[src/rtl/vga_text_console_writer.sv]
// vga_text_console_writer
//   Avalon-MM write master that feeds the VGA text-mode slave. It turns a
//   byte stream into VRAM writes while tracking a cursor over the character
//   grid. Printable codes become single-lane writes with no read-modify-write.
//   LF, CR and BS only move the cursor. FF clears the whole screen. The
//   control register word (NUM_COLS*NUM_ROWS/4) is never addressed.
//
//   Optional feature: define VGA_CONSOLE_CLEAR_ROW_EN to blank each new row.
//   The row is blanked whenever the cursor moves to it through LF or through
//   end-of-row wrap.
//
// Ports
//   CLK, RESET        clock; synchronous active-high reset
//   CHAR_VALID/DATA/INV  input byte stream (INV sampled with DATA)
//   CHAR_READY        byte accepted on edge with CHAR_VALID & CHAR_READY
//   AVM_*             Avalon-MM write master (word address, byte enables)
//   CURSOR_COL/ROW    current cursor position
//   BUSY              a write or clear is in progress
module vga_text_console_writer #(
  parameter int          NUM_COLS   = 80,
  parameter int          NUM_ROWS   = 30,
  parameter logic [7:0]  CLEAR_CODE = 8'h00
) (
  input  logic        CLK,
  input  logic        RESET,
  input  logic        CHAR_VALID,
  input  logic [7:0]  CHAR_DATA,
  input  logic        CHAR_INV,
  output logic        CHAR_READY,
  output logic        AVM_WRITE,
  output logic [9:0]  AVM_ADDR,
  output logic [3:0]  AVM_BYTE_EN,
  output logic [31:0] AVM_WRITEDATA,
  input  logic        AVM_WAITREQUEST,
  output logic [6:0]  CURSOR_COL,
  output logic [4:0]  CURSOR_ROW,
  output logic        BUSY
);

  localparam int WPR   = NUM_COLS / 4;      // words per row
  localparam int WORDS = WPR * NUM_ROWS;    // text words below the control register

`ifdef VGA_CONSOLE_CLEAR_ROW_EN
  typedef enum logic [1:0] {IDLE, WR_CHAR, CLR_SCREEN, CLR_ROW} state_t;
`else
  typedef enum logic [1:0] {IDLE, WR_CHAR, CLR_SCREEN} state_t;
`endif

  state_t     state;
  logic [9:0] clr_last;   // final word address of the clear in progress
  logic [4:0] row_inc;

  function automatic logic [9:0] row_base(input logic [4:0] r);
    return 10'(int'(r) * WPR);
  endfunction

  assign row_inc = (CURSOR_ROW == 5'(NUM_ROWS - 1)) ? '0 : CURSOR_ROW + 5'd1;
  assign BUSY    = (state != IDLE);

  always_ff @(posedge CLK) begin
    if (RESET) begin
      state         <= IDLE;
      CHAR_READY    <= 1'b0;
      AVM_WRITE     <= 1'b0;
      AVM_ADDR      <= '0;
      AVM_BYTE_EN   <= '0;
      AVM_WRITEDATA <= '0;
      CURSOR_COL    <= '0;
      CURSOR_ROW    <= '0;
      clr_last      <= '0;
    end else begin
      case (state)
        IDLE: begin
          CHAR_READY <= 1'b1;
          if (CHAR_VALID && CHAR_READY) begin
            case (CHAR_DATA)
              8'h0A: begin
                CURSOR_COL <= '0;
                CURSOR_ROW <= row_inc;
`ifdef VGA_CONSOLE_CLEAR_ROW_EN
                state         <= CLR_ROW;
                CHAR_READY    <= 1'b0;
                AVM_WRITE     <= 1'b1;
                AVM_ADDR      <= row_base(row_inc);
                clr_last      <= row_base(row_inc) + 10'(WPR - 1);
                AVM_BYTE_EN   <= 4'hF;
                AVM_WRITEDATA <= {4{CLEAR_CODE}};
`endif
              end
              8'h0D: CURSOR_COL <= '0;
              8'h08: if (CURSOR_COL != '0) CURSOR_COL <= CURSOR_COL - 7'd1;
              8'h0C: begin
                state         <= CLR_SCREEN;
                CHAR_READY    <= 1'b0;
                AVM_WRITE     <= 1'b1;
                AVM_ADDR      <= '0;
                clr_last      <= 10'(WORDS - 1);
                AVM_BYTE_EN   <= 4'hF;
                AVM_WRITEDATA <= {4{CLEAR_CODE}};
              end
              default: begin
                state         <= WR_CHAR;
                CHAR_READY    <= 1'b0;
                AVM_WRITE     <= 1'b1;
                AVM_ADDR      <= row_base(CURSOR_ROW) + 10'(CURSOR_COL[6:2]);
                AVM_BYTE_EN   <= 4'b0001 << CURSOR_COL[1:0];
                AVM_WRITEDATA <= {4{CHAR_INV, CHAR_DATA[6:0]}};
              end
            endcase
          end
        end

        WR_CHAR: begin
          if (!AVM_WAITREQUEST) begin
            AVM_WRITE  <= 1'b0;
            state      <= IDLE;
            CHAR_READY <= 1'b1;
            if (CURSOR_COL == 7'(NUM_COLS - 1)) begin
              CURSOR_COL <= '0;
              CURSOR_ROW <= row_inc;
`ifdef VGA_CONSOLE_CLEAR_ROW_EN
              // End-of-row wrap chains straight into blanking the new row.
              state         <= CLR_ROW;
              CHAR_READY    <= 1'b0;
              AVM_WRITE     <= 1'b1;
              AVM_ADDR      <= row_base(row_inc);
              clr_last      <= row_base(row_inc) + 10'(WPR - 1);
              AVM_BYTE_EN   <= 4'hF;
              AVM_WRITEDATA <= {4{CLEAR_CODE}};
`endif
            end else begin
              CURSOR_COL <= CURSOR_COL + 7'd1;
            end
          end
        end

        CLR_SCREEN: begin
          if (!AVM_WAITREQUEST) begin
            if (AVM_ADDR == clr_last) begin
              AVM_WRITE  <= 1'b0;
              state      <= IDLE;
              CHAR_READY <= 1'b1;
              CURSOR_COL <= '0;
              CURSOR_ROW <= '0;
            end else begin
              AVM_ADDR <= AVM_ADDR + 10'd1;
            end
          end
        end

`ifdef VGA_CONSOLE_CLEAR_ROW_EN
        CLR_ROW: begin
          if (!AVM_WAITREQUEST) begin
            if (AVM_ADDR == clr_last) begin
              AVM_WRITE  <= 1'b0;
              state      <= IDLE;
              CHAR_READY <= 1'b1;
            end else begin
              AVM_ADDR <= AVM_ADDR + 10'd1;
            end
          end
        end
`endif

        default: begin
          state     <= IDLE;
          AVM_WRITE <= 1'b0;
        end
      endcase
    end
  end

endmodule

[config.mk]
export PLATFORM = asap7
export DESIGN_NAME = vga_text_console_writer
export DESIGN_NICKNAME = d
export VERILOG_FILES = /design/src/rtl/vga_text_console_writer.sv
export SDC_FILE = /design/constraint.sdc
export NUM_CORES = 1
export LEC_CHECK = 0
export ABC_AREA = 1
export BUFFER_PORTS_ARGS = -buffer_cell BUFx2_ASAP7_75t_R
export CAP_MARGIN = 20
export CORE_MARGIN = 1.2
export CORE_UTILIZATION = 45
export CORNER = BC
export DETAILED_ROUTE_END_ITERATION = 8
export PLACE_DENSITY = 0.71
export SLEW_MARGIN = 15
export SYNTH_ARGS = -nofsm -noshare
export SYNTH_HDL_FRONTEND = slang
export SYNTH_SLANG_ARGS = --single-unit
export TNS_END_PERCENT = 100
[constraint.sdc]
# times in ps, capacitances in fF
create_clock -name CLK -period 299 [get_ports CLK]
set_clock_uncertainty 20 [all_clocks]
set_input_delay 44.85 -clock CLK [delete_from_list [all_inputs] [get_ports CLK]]
set_output_delay 44.85 -clock CLK [all_outputs]
set_load 0.5 [all_outputs]
## Yosys cells after proc, flatten, opt, wreduce, memory -nomap -nowiden

Index checks and enable logic that the tools add are counted.
Widths: inputs -> output; s select.

- Equal/unequal tests: 19
- $mul: 1
- Reductions and logical operators: 15
- Shift-type cells: 1
- Bitwise gates (word level): 1
- Multiplexer cells: 41
- Add/subtract/negate cells: 5

Operator list:

| operator | number |
|---|---|
| $pmux 32 s2 | 1 |
| $mux 7 | 6 |
| $pmux 10 s2 | 2 |
| $mux 5 | 7 |
| $eq 8x4->1 const B | 4 |
| $mux 10 | 3 |
| $pmux 7 s3 | 1 |
| $pmux 5 s3 | 1 |
| $ne 2x2->1 const B | 7 |
| $pmux 7 s2 | 1 |
| $reduce_and 7->1 | 2 |
| $add 10x1->10 const B | 1 |
| $add 10x5->10 | 1 |
| $eq 10x10->1 | 1 |
| $mux 1 | 10 |
| $reduce_and 5->1 | 2 |
| $mul 5x3->8 const B | 1 |
| $mux 2 | 4 |
| $pmux 4 s2 | 1 |
| $add 7x1->7 const B | 1 |
| $eq 7x7->1 const B | 1 |
| $reduce_bool 7->1 | 1 |
| $sub 7x1->7 const B | 1 |
| $pmux 1 s3 | 2 |
| other kinds (19) | 21 |

- Logic and storage cells: 92
- Output and inout bits: 61
- Register bits: 63
- Bits of input ports: 13

## Longest topological paths before layout

Gate-level depths: netlist (run 1).

- Word-level depth: 5
- Depth in mapped cells: 12
- Gate-level depth less buffers: 11

## Worst setup path after synthesis (run 1)

OpenSTA, ideal clock, no wires.

- Path type: flip-flop to flip-flop
- From: register CURSOR_ROW[1]
- To: register AVM_ADDR[8]
- Path slack: 16.5 ps
- Arrival: 247.5 ps
- Required time: 264.0 ps
- Period minus slack after synthesis: 282.5 ps
- Path buffers: 1
- Setup time: 15.0 ps
- Stages on the path, launching flop included: 13
- Cell sequence: DFFHQNx1 -> BUFx2 -> INVx1 -> FAx1 -> NOR2x1 -> OAI21x1 -> NOR2x2 -> NAND2x1 -> NOR2x1 -> FAx1 -> INVx1 -> AOI21x1 -> AOI21x1

- Cells in the longest elaborated chain, start to end: 5

RTL lines:

| item | RTL line | text |
|---|---|---|
| start: declaration | 36 | `output logic [4:0] CURSOR_ROW,` |
| start signal: assignment | 79 | `CURSOR_ROW <= row_inc;` |
| start signal: assignment | 120 | `CURSOR_ROW <= row_inc;` |
| $mul 5x3->8 | 54 | `return 10'(int'(r) * WPR);` |
| $add 10x5->10 | 105 | `AVM_ADDR <= row_base(CURSOR_ROW) + 10'(CURSOR_COL[6:2]);` |
| $pmux 10 s2 | 76 | `case (CHAR_DATA)` |
| $mux 10 | 75 | `if (CHAR_VALID && CHAR_READY) begin` |
| $pmux 10 s2 | 72 | `case (state)` |
| end signal: assignment | 105 |  |
| end signal: assignment | 146 | `AVM_ADDR <= AVM_ADDR + 10'd1;` |
| end: declaration | 31 | `output logic [9:0] AVM_ADDR,` |

No other way between the ends. The select of a mux whose other input is x is not followed.
A chain may end at the register's enable or synchronous reset.

## Final worst setup path (run 1)

Ends and elaborated chain as after synthesis.

==> metrics, run 1 <==
run status=complete, no violations; post-placement cell area=52.09 um2; portion of total power attributed to combinational logic=26.3%; switching part of the total=29.66%; Synth Warn #=1; pre-CTS setup slack=22.61 ps; WP data required=310 ps; vias=3287; wire length reported by the detailed router=900 um; most common library cell in the layout ignoring fill and taps=BUFx2; DRC violation count after routing=0; worst setup path startpoint=CURSOR_ROW[1]$_SDFFE_PP0P_; CTS clk-pin slew, worst paths=28 ps; Clock Tree Root=BUFx2; net switching power of the design=155.8 uW; main combinational cell family by area after synthesis=simple AND/OR/NAND/NOR gates; power density of the placed cells=9806 mW/mm2; count of state elements after synthesis=39; vias in the first global route=3230; number of iterations in the first detailed-routing pass=3; number of hold violations in the final report=0; simple-gate share of the synthesized area=27.41%; clock latency on the worst-skew pair=42 ps; share of total power in sequential cells=42.2%; Yosys top cell by area=DFFHQNx1; number of nets with antenna violations after detailed routing=0; top-area cell type share of the netlist area=24.32%; commonest cells after routing, fill and taps aside=BUFx2 (84), INVx1 (57), NOR2x1 (48), DFFHQNx1 (39), NAND2x1 (38); input/output buffers=73; layout overhead on the synthesized area=14.56%; Initial Util=46.35%; first-pass GRT wire length=around 1500 um; width of the die=12.59 um; CP startpoint kind=flip-flop; post-route setup slack=between 20 and 25 ps; TritonCTS clock tree=built; DIE AREA=158.6 um2; adder and majority gate portion of the synthesized area=approximately 1.3%; post-DR vias/cell=6.098; startpoint of the worst register-to-register path=CURSOR_ROW[1]$_SDFFE_PP0P_; initial detailed-routing violation count=106; cell row count=37; Core Area=100.9 um2; IO Pins=74; pins over their slew limit=0; post-route cell area=53.57 um2; total placed cells including tap cells=526; Avg Cell Area, Syn=around 0.11 um2; worst max-slew margin expressed relative to the limit=69.63%; xor-xnor portion of the synthesized cell area=7.889%; fraction of final layout cells sized beyond drive strength 1=36.34%; total grt overflow=0; Worst Path Arrival=288 ps; maximum fanout along the worst path=4; highest-delay cell along the critical path=DFFHQNx1; TNS Setup=0 ps; measured slew at the worst slew-check pin=97.18 ps; Chip Height=12.59 um; GRT Total Usage=roughly 7.0%; number of nets in the layout=480; ordered cell list for the critical path=INVx1, FAx1, NOR2x1, OAI21x1, NOR2x2, NAND2x1, NOR2x1, FAx1, INVx1, AOI21x1, AOI21x1; worst vdd rail ir drop=0.003136 V; Post-Synthesis Net Count=~420; slowest cell delay on critical path=42 ps; number of setup violations in the final report=0; leakage component of the power=0.03438 uW; Post-CTS Repair Setup Buffers=0; complex-gate fraction of the synthesized area=25.66%; largest net degree at the start of global routing=24; internal power consumption=369.4 uW; Finished Layout Cells=539; hold path startpoint=CHAR_INV; Clock Sinks=39; count of maximum capacitance violations=0; number of distinct library cell variants in the gate-level netlist after synthesis=31; type of destination of the critical path=flip-flop; start-to-end type of the worst setup path=reg -> reg; clock buffers created by TritonCTS=5; Final period util=92.66%; routed length per placed instance=1.670 um; last weighted congestion value of the routability-driven placer=approximately 0.55; Max Buffers Root-to-Sink=2; proportion of synthesized chip area in sequential cells=~24%; cells taking the most area after synthesis=DFFHQNx1 (24%), NOR2x1 (9.0%), NAND2x1 (7.1%); Clock Power Share=between 30% and 40%; H-tree depth reported by CTS=2; minimum clock period=about 280 ps; highest attainable clock frequency=around 3600 MHz; number of cells produced by synthesis=408; netlist area before placement=46.76 um2; final HPWL from detailed placement=720.8 um; Ant. Diodes=0; worst min path class=in -> reg; setup repair after global routing missed its margin=false
critical path: cells and delay by family (launching register included):
kind	cells	cell delay [ps]
AO/OA/AOI/OAI	3	35
adder cells (fa/ha/maj)	2	76
buffers and inverters	2	31
flip-flops	1	42
AND/OR/NAND/NOR	4	63
final cells by class:
cell class	instances	area, um2
Tap cell	74	2.158
Sequential cell	39	11.37
Multi-Input combinational cell	261	29.12
Fill cell	576	47.31
Clock buffer	8	1.108
Inverter	68	3.164
Timing Repair Buffer	89	6.648
path summary, 6_finish.rpt:
path / endpoint / slack [ps] / cells after the start
min reg2reg: clr_last[0]$_SDFFE_PP0P_ / 21 / 1
max reg2reg: AVM_ADDR[8]$_SDFFE_PP0P_ / 22 / 11
min: AVM_WRITEDATA[23]$_SDFFE_PP0P_ / 5 / 3
max: AVM_ADDR[8]$_SDFFE_PP0P_ / 22 / 11
stage by stage:
step           utilization (%)  hold slack [ps]  total power (uW)
6_report                 53.10            4.851             525.3
5_1_grt                  53.10            1.373             542.3
4_1_cts                  53.10            3.080             528.4
3_5_place_dp             51.64            20.47             367.1
3_3_place_gp             51.64            19.90             366.4
2_1_floorplan                -            18.91             340.4
state kept, by name (all words and copies together), names as in the netlist:
| register | flops |
|---|---|
| CHAR_READY | 1 |
| clr_last | 1 |
| AVM_ADDR | 10 |
| state | 2 |
| AVM_WRITEDATA | 8 |
| AVM_WRITE | 1 |
| AVM_BYTE_EN | 4 |
| CURSOR_ROW | 5 |
| CURSOR_COL | 7 |
per-layer routing:
metal,wire [um],global-route usage [%],up-vias
M7,0,0,-
M6,0,0,0
M5,42,2.681,0
M4,58,1.866,60
M3,448,14.95,131
M2,351,14.56,1726
M1,-,-,1370
Yosys cell counts:
cell	number
AO32x1	2
BUFx2	35
NOR3x1	5
AND2x2	6
NAND2x2	4
INVx2	10
OR2x2	2
NOR2x2	4
XOR2x2	18
AND4x1	1
FAx1	3
AND3x1	6
OA21x2	20
AOI211x1	4
NOR2x1	48
XNOR2x2	5
AOI21x1	27
OAI21x1	24
OAI22x1	2
DFFHQNx1	39
INVx4	1
BUFx3	3
NAND2x1	38
OA211x2	1
INVx1	57
NAND3x1	11
BUFx6f	2
AND2x4	1
OR3x1	1
AO22x1	5
AO21x1	23
what timing repair did:
| item | in CTS | in global routing |
|---|---|---|
| resized for setup | 0 | 0 |
| endpoints found under the hold margin | 5 | 0 |
| hold buffers | 5 | 0 |
cells by family (layout without fill, tap and decap cells):
kind of cell | after synthesis | count (layout)
simple gates | 127 | 127
fa+ha+maj | 3 | 3
buf+inv | 108 | 165
compound gates | 108 | 108
flops | 39 | 39
xor+xnor | 23 | 23
power groups by stage:
stage	Combinational (uW)	Clock (uW)	Sequential, uW
global route	146	174	222
CTS	140	167	222
finish	138	166	221
detailed placement	138	0	229
floorplan	114	0	227
global placement	137	0	229
(Power assumes the default switching activity.)
==> run 2, diff against run 1 <==
--- a/config.mk
+++ b/config.mk
@@ -7,7 +7,6 @@
 export LEC_CHECK = 0
 export ABC_AREA = 1
 export BUFFER_PORTS_ARGS = -buffer_cell BUFx2_ASAP7_75t_R
-export CAP_MARGIN = 20
 export CORE_MARGIN = 1.2
 export CORE_UTILIZATION = 45
 export CORNER = BC
==> constraint.sdc (replaced) <==
# times in ps, capacitances in fF
create_clock -name CLK -period 299 [get_ports CLK]
set_clock_uncertainty 20 [all_clocks]
set_input_delay 29.9 -clock CLK [delete_from_list [all_inputs] [get_ports CLK]]
set_output_delay 29.9 -clock CLK [all_outputs]
set_load 0.5 [all_outputs]
==> run 2 against run 1 <==
Sequential power about the same. Final cell count increased by 1.3%. Clock power decreased by 40%. First-iteration DRC count decreased by 41%. Cell area about the same. Total power decreased by 12%. Count of clock-buffer cells in the layout decreased by 2. Hold slack got worse by 2.6 ps. Maximum frequency decreased by 0.20%. Register-to-register slack about the same. Largest power group unchanged.
==> metrics, run 2 (synthesis results as in run 1) <==
highest attainable clock frequency=3602 MHz (was 3609 MHz); post-DR vias/cell=6.112 (was 6.098); number of hold violations in the final report=0 (unchanged); setup repair after global routing missed its margin=false (unchanged); routed length per placed instance=1.670 um (about the same); worst max-slew margin expressed relative to the limit=68.11% (was 69.63%); multi-input combinational cell area=29.12 um2 (unchanged); Max Buffers Root-to-Sink=2 (unchanged); post-route cell area=53.52 um2 (was 53.57 um2); number of nets in the layout=487 (was 480); H-tree depth reported by CTS=2 (unchanged); run status=complete, no violations (unchanged); worst setup path startpoint=CURSOR_ROW[1]$_SDFFE_PP0P_ (unchanged); initial detailed-routing violation count=63 (was 106); IO Pins=74 (unchanged); Final period util=92.85% (was 92.66%); TNS Setup=0 ps (unchanged); WP data required=308 ps (was 310 ps); fraction of final layout cells sized beyond drive strength 1=37.29% (was 36.34%); sequential cell area=11.37 um2 (unchanged); largest net degree at the start of global routing=24 (unchanged); number of cells upsized or downsized after cts=0 (unchanged); width of the die=12.59 um (unchanged); number of iterations in the first detailed-routing pass=3 (unchanged); startpoint of the worst register-to-register path=CURSOR_ROW[1]$_SDFFE_PP0P_ (unchanged); first-pass GRT wire length=1535 um (was 1496 um); maximum fanout along the worst path=4 (unchanged); layout overhead on the synthesized area=14.47% (was 14.56%); vias in the first global route=3354 (was 3230); pins over their slew limit=0 (unchanged); cell row count=37 (unchanged); Worst Path Arrival=287 ps (was 288 ps); total grt overflow=0 (unchanged); clock latency on the worst-skew pair=40 ps (was 42 ps); commonest cells after routing, fill and taps aside=BUFx2 (93), INVx1 (57), NOR2x1 (48), DFFHQNx1 (39), NAND2x1 (38) (was BUFx2 (84), INVx1 (57), NOR2x1 (48), DFFHQNx1 (39), NAND2x1 (38)); minimum clock period=277.6 ps (was 277.1 ps); final HPWL from detailed placement=730.8 um (was 720.8 um); GRT Total Usage=7.108% (was 7.036%); Worst Hold Path Cells=4 (was 3); power density of the placed cells=8625 mW/mm2 (was 9806 mW/mm2); Core Area=100.9 um2 (unchanged); DIE AREA=158.6 um2 (unchanged); measured slew at the worst slew-check pin=102.0 ps (was 97.18 ps); Clock Tree Root=BUFx2 (unchanged); TritonCTS clock tree=built (unchanged); number of setup violations in the final report=0 (unchanged); Fill cells=561 (was 576); hold path startpoint=CHAR_INV (unchanged); start-to-end type of the worst setup path=reg -> reg (unchanged); number of nets with antenna violations after detailed routing=0 (unchanged); max FFs per register=10 (unchanged); CP startpoint kind=flip-flop (unchanged); Hold WS=2.278 ps (was 4.851 ps); DRC violation count after routing=0 (unchanged); last weighted congestion value of the routability-driven placer=0.5419 (was 0.5524); count of maximum capacitance violations=0 (unchanged); biggest registers after layout=AVM_ADDR: 10 flops, AVM_WRITEDATA: 8 flops, CURSOR_COL: 7 flops (unchanged); CTS clk-pin slew, worst paths=28 ps (about the same); wire length reported by the detailed router=912 um (was 900 um); most common library cell in the layout ignoring fill and taps=BUFx2 (unchanged); input/output buffers=73 (unchanged); Ant. Diodes=0 (unchanged); vias=3337 (was 3287); Reg2Reg Depth=11 (unchanged); most flop-heavy register=AVM_ADDR (unchanged); worst min path class=in -> reg (unchanged); type of destination of the critical path=flip-flop (unchanged); worst vdd rail ir drop=0.003043 V (was 0.003136 V); clock buffers created by TritonCTS=5 (unchanged); Clock Sinks=39 (unchanged); Chip Height=12.59 um (unchanged); Initial Util=46.35% (unchanged); leakage component of the power=0.03395 uW (was 0.03438 uW); post-placement cell area=51.92 um2 (was 52.09 um2)
[run 2: cell count changes in the layout (fill, tap and decap cells not counted), sizes merged]
cell	previous run	this run
BUF	97	102
INV	68	70
[run 2: routing by layer]
| metal | vias up | share of wire (%) | global-route usage (%) | routed length [um] |
|---|---|---|---|---|
| M2 | 1741 | 39 | 15.12 | 356 |
| M1 | 1384 | - | - | - |
| M6 | 0 | 0 | 0 | 0 |
| M5 | 0 | 4.6 | 2.352 | 42 |
| M7 | - | 0 | 0 | 0 |
| M4 | 60 | 6.7 | 1.719 | 61 |
| M3 | 152 | 50 | 15.13 | 452 |
[run 2: path summary, 6_finish.rpt]
kind / to / slack [ps]
setup / recovery: AVM_ADDR[8]$_SDFFE_PP0P_ / 21
hold / removal: AVM_WRITEDATA[23]$_SDFFE_PP0P_ / 2
setup reg to reg: AVM_ADDR[8]$_SDFFE_PP0P_ / 21
hold reg to reg: AVM_WRITEDATA[27]$_SDFFE_PP0P_ / 22
[run 2: timing repair]
item,in CTS,in global routing
setup buffers,0,0
hold buffers,14,0
hold endpoints to repair,9,0
[run 2: through the flow]
stage | instances | total power (uW) | util [%] | setup slack (ps)
after CTS | 546 | 465.4 | 53.06 | 18.63
after floorplan | 408 | 340.4 | - | 16.49
after detailed placement | 524 | 366.2 | 51.47 | 22.15
final | 546 | 461.6 | 53.06 | 21.39
after global placement | 524 | 365.2 | 51.47 | 28.39
after global routing | 546 | 477.5 | 53.06 | 4.249
[run 2: power by group]
group | internal, uW | switching, uW
Clock | 30.7 | 69.1
Combinational | 65.5 | 75.0
Sequential | 211 | 10.3
[run 2: final cells by class]
class	count	area share, %
flip-flops and latches	39	21.25
inverters	68	5.911
well taps	74	4.032
clock inverters	2	0.2724
repair buffers	96	13.32
clock buffers	6	0.8172
multi-input cells	261	54.40
[run 2: critical path, cell delays in order (launching register included)]
cell,delay [ps]
DFFHQNx1,42
INVx1,19
FAx1,40
NOR2x1,16
OAI21x1,16
NOR2x2,13
NAND2x1,15
NOR2x1,18
FAx1,35
INVx1,12
AOI21x1,10
AOI21x1,9
==> run 3, diff against run 2 <==
--- a/config.mk
+++ b/config.mk
@@ -8,10 +8,10 @@
 export ABC_AREA = 1
 export BUFFER_PORTS_ARGS = -buffer_cell BUFx2_ASAP7_75t_R
 export CORE_MARGIN = 1.2
-export CORE_UTILIZATION = 45
+export CORE_UTILIZATION = 30
 export CORNER = BC
 export DETAILED_ROUTE_END_ITERATION = 8
-export PLACE_DENSITY = 0.71
+export PLACE_DENSITY = 0.52
 export SLEW_MARGIN = 15
 export SYNTH_ARGS = -nofsm -noshare
 export SYNTH_HDL_FRONTEND = slang
==> run 3 against run 2 <==
Maximum frequency increased by 0.48%. Core utilization shrank 17 points. First-iteration DRC count rose by 24%. Hold slack worse by 1.1 ps. Routed wire length grew 11%. Die area up 40%. Final cell count increased by 3.1%. Setup slack better by 1.3 ps. Count of clock-buffer cells in the layout up 1.
==> metrics, run 3 (synthesis results as in run 1) <==
total length of routed M3 wires=459 um (was 452 um); Worst Path Arrival=290 ps (was 287 ps); routed length per placed instance=1.805 um (was 1.670 um); DRC violation count after routing=0 (unchanged); max FFs per register=10 (unchanged); Post-CTS Repair Setup Buffers=0 (unchanged); most common library cell in the layout ignoring fill and taps=BUFx2 (unchanged); vias in the first global route=3223 (was 3354); number of iterations in the first detailed-routing pass=4 (was 3); Ant. Diodes=0 (unchanged); number of cells upsized or downsized after cts=0 (unchanged); commonest cells after routing, fill and taps aside=BUFx2 (87), INVx1 (57), NOR2x1 (48), DFFHQNx1 (39), NAND2x1 (38) (was BUFx2 (93), INVx1 (57), NOR2x1 (48), DFFHQNx1 (39), NAND2x1 (38)); sum of M4 wire segment lengths after detailed routing=60 um (was 61 um); vias=3394 (was 3337); Fill cells=781 (was 561); largest net degree at the start of global routing=24 (unchanged); worst max-slew margin expressed relative to the limit=66.96% (was 68.11%); total placed cells including tap cells=542 (was 524); minimum clock period=276.3 ps (was 277.6 ps); clock buffers created by TritonCTS=5 (unchanged); final HPWL from detailed placement=797.2 um (was 730.8 um); Chip Height=14.88 um (was 12.59 um); biggest registers after layout=AVM_ADDR: 10 flops, AVM_WRITEDATA: 8 flops, CURSOR_COL: 7 flops (unchanged); CP startpoint kind=flip-flop (unchanged); measured slew at the worst slew-check pin=105.7 ps (was 102.0 ps); TritonCTS clock tree=built (unchanged); number of nets with antenna violations after detailed routing=0 (unchanged); most flop-heavy register=AVM_ADDR (unchanged); DIE AREA=221.5 um2 (was 158.6 um2); cell row count=45 (was 37); count of maximum capacitance violations=0 (unchanged); initial detailed-routing violation count=78 (was 63); IO Pins=74 (unchanged); fraction of final layout cells sized beyond drive strength 1=37.42% (was 37.29%); Hold-fix buffers, CTS=14 (unchanged); Core Area=150.9 um2 (was 100.9 um2); TNS Setup=0 ps (unchanged); setup repair after global routing missed its margin=false (unchanged); clock latency on the worst-skew pair=43 ps (was 40 ps); start-to-end type of the worst setup path=reg -> reg (unchanged); number of hold violations in the final report=0 (unchanged); GRT Total Usage=5.655% (was 7.108%); WP data required=313 ps (was 308 ps); run status=complete, no violations (unchanged); pins over their slew limit=0 (unchanged); width of the die=14.88 um (was 12.59 um); wire length reported by the detailed router=1016 um (was 912 um); Initial Util=30.99% (was 46.35%); post-DR vias/cell=6.028 (was 6.112); Max Buffers Root-to-Sink=2 (unchanged); last weighted congestion value of the routability-driven placer=0.5628 (was 0.5419); total grt overflow=0 (unchanged); worst vdd rail ir drop=0.002005 V (was 0.003043 V); type of destination of the critical path=flip-flop (unchanged); Clock Tree Root=BUFx4 (was BUFx2); Hold WS=1.150 ps (was 2.278 ps); leakage component of the power=0.03463 uW (was 0.03395 uW); number of nets in the layout=489 (was 487); routed length on M2=458 um (was 356 um); Finished Layout Cells=563 (was 546); H-tree depth reported by CTS=2 (unchanged); input/output buffers=73 (unchanged); worst min path class=in -> reg (unchanged); first-pass GRT wire length=1623 um (was 1535 um); Clock Sinks=39 (unchanged); highest attainable clock frequency=3620 MHz (was 3602 MHz); CTS clk-pin slew, worst paths=18 ps (was 28 ps); maximum fanout along the worst path=4 (unchanged); Final period util=92.40% (was 92.85%); number of setup violations in the final report=0 (unchanged); power density of the placed cells=9241 mW/mm2 (was 8625 mW/mm2); layout overhead on the synthesized area=16.56% (was 14.47%)
-- run 3: changes by cell type in the layout (fill, tap and decap cells not counted) --
cell / before / now
BUFx12: 0 / 1
BUFx2: 93 / 87
BUFx3: 9 / 10
BUFx4: 0 / 5
BUFx4f: 0 / 1
BUFx6f: 0 / 1
INVx3: 2 / 0
-- run 3: final cells by class --
class / count / area [um2] / share of cell area (%)
Tap cell: 90 / 2.624 / 4.815
Inverter: 68 / 3.164 / 5.805
Multi-Input combinational cell: 261 / 29.12 / 53.42
Clock buffer: 7 / 0.8602 / 1.578
Timing Repair Buffer: 98 / 7.363 / 13.51
Sequential cell: 39 / 11.37 / 20.87
-- run 3: where the power goes --
part	internal, uW	leakage (uW)	switching, uW
clock network	70.7	0.000696	68.1
registers	212	0.00637	10.3
logic	66.8	0.0276	76.1
-- run 3: path summary, 6_finish.rpt --
| check | start | end | slack [ps] | cells after the start |
|---|---|---|---|---|
| worst min register to register | AVM_WRITEDATA[27]$_SDFFE_PP0P_ | AVM_WRITEDATA[27]$_SDFFE_PP0P_ | 22 | 1 |
| worst min-delay path | CHAR_INV | AVM_WRITEDATA[23]$_SDFFE_PP0P_ | 1 | 4 |
| worst max register to register | CURSOR_ROW[1]$_SDFFE_PP0P_ | AVM_ADDR[8]$_SDFFE_PP0P_ | 23 | 11 |
| worst max-delay path | CURSOR_ROW[1]$_SDFFE_PP0P_ | AVM_ADDR[8]$_SDFFE_PP0P_ | 23 | 11 |
-- run 3: metal layers --
layer / up-vias / part of all wire (%) / GRT usage, %
M5: 0 / 3.5 / 1.902
M3: 138 / 45 / 10.67
M1: 1387 / - / -
M2: 1828 / 45 / 13.13
M6: 0 / 0 / 0
M4: 41 / 5.9 / 1.808
M7: - / 0 / 0
-- run 3: stage by stage --
| step | utilization (%) | area, um2 | setup WS, ps | power [uW] |
|---|---|---|---|---|
| floorplan | - | 46.76 | 16.49 | 340.4 |
| global placement | 34.87 | 52.62 | 26.74 | 368.9 |
| detailed placement | 34.87 | 52.62 | 21.46 | 369.3 |
| CTS | 36.12 | 54.50 | 22.65 | 507.7 |
| global route | 36.12 | 54.50 | 9.758 | 520.4 |
| finish | 36.12 | 54.50 | 22.72 | 503.6 |
-- run 3: worst max-delay path, stage by stage, from the launching register on --
cell and delay (ps):
DFFHQNx1 40, INVx1 19, FAx1 40, NOR2x1 17, OAI21x1 16, NOR2x2 13, NAND2x1 15, NOR2x1 18
FAx1 36, INVx1 12, AOI21x1 10, AOI21x1 9
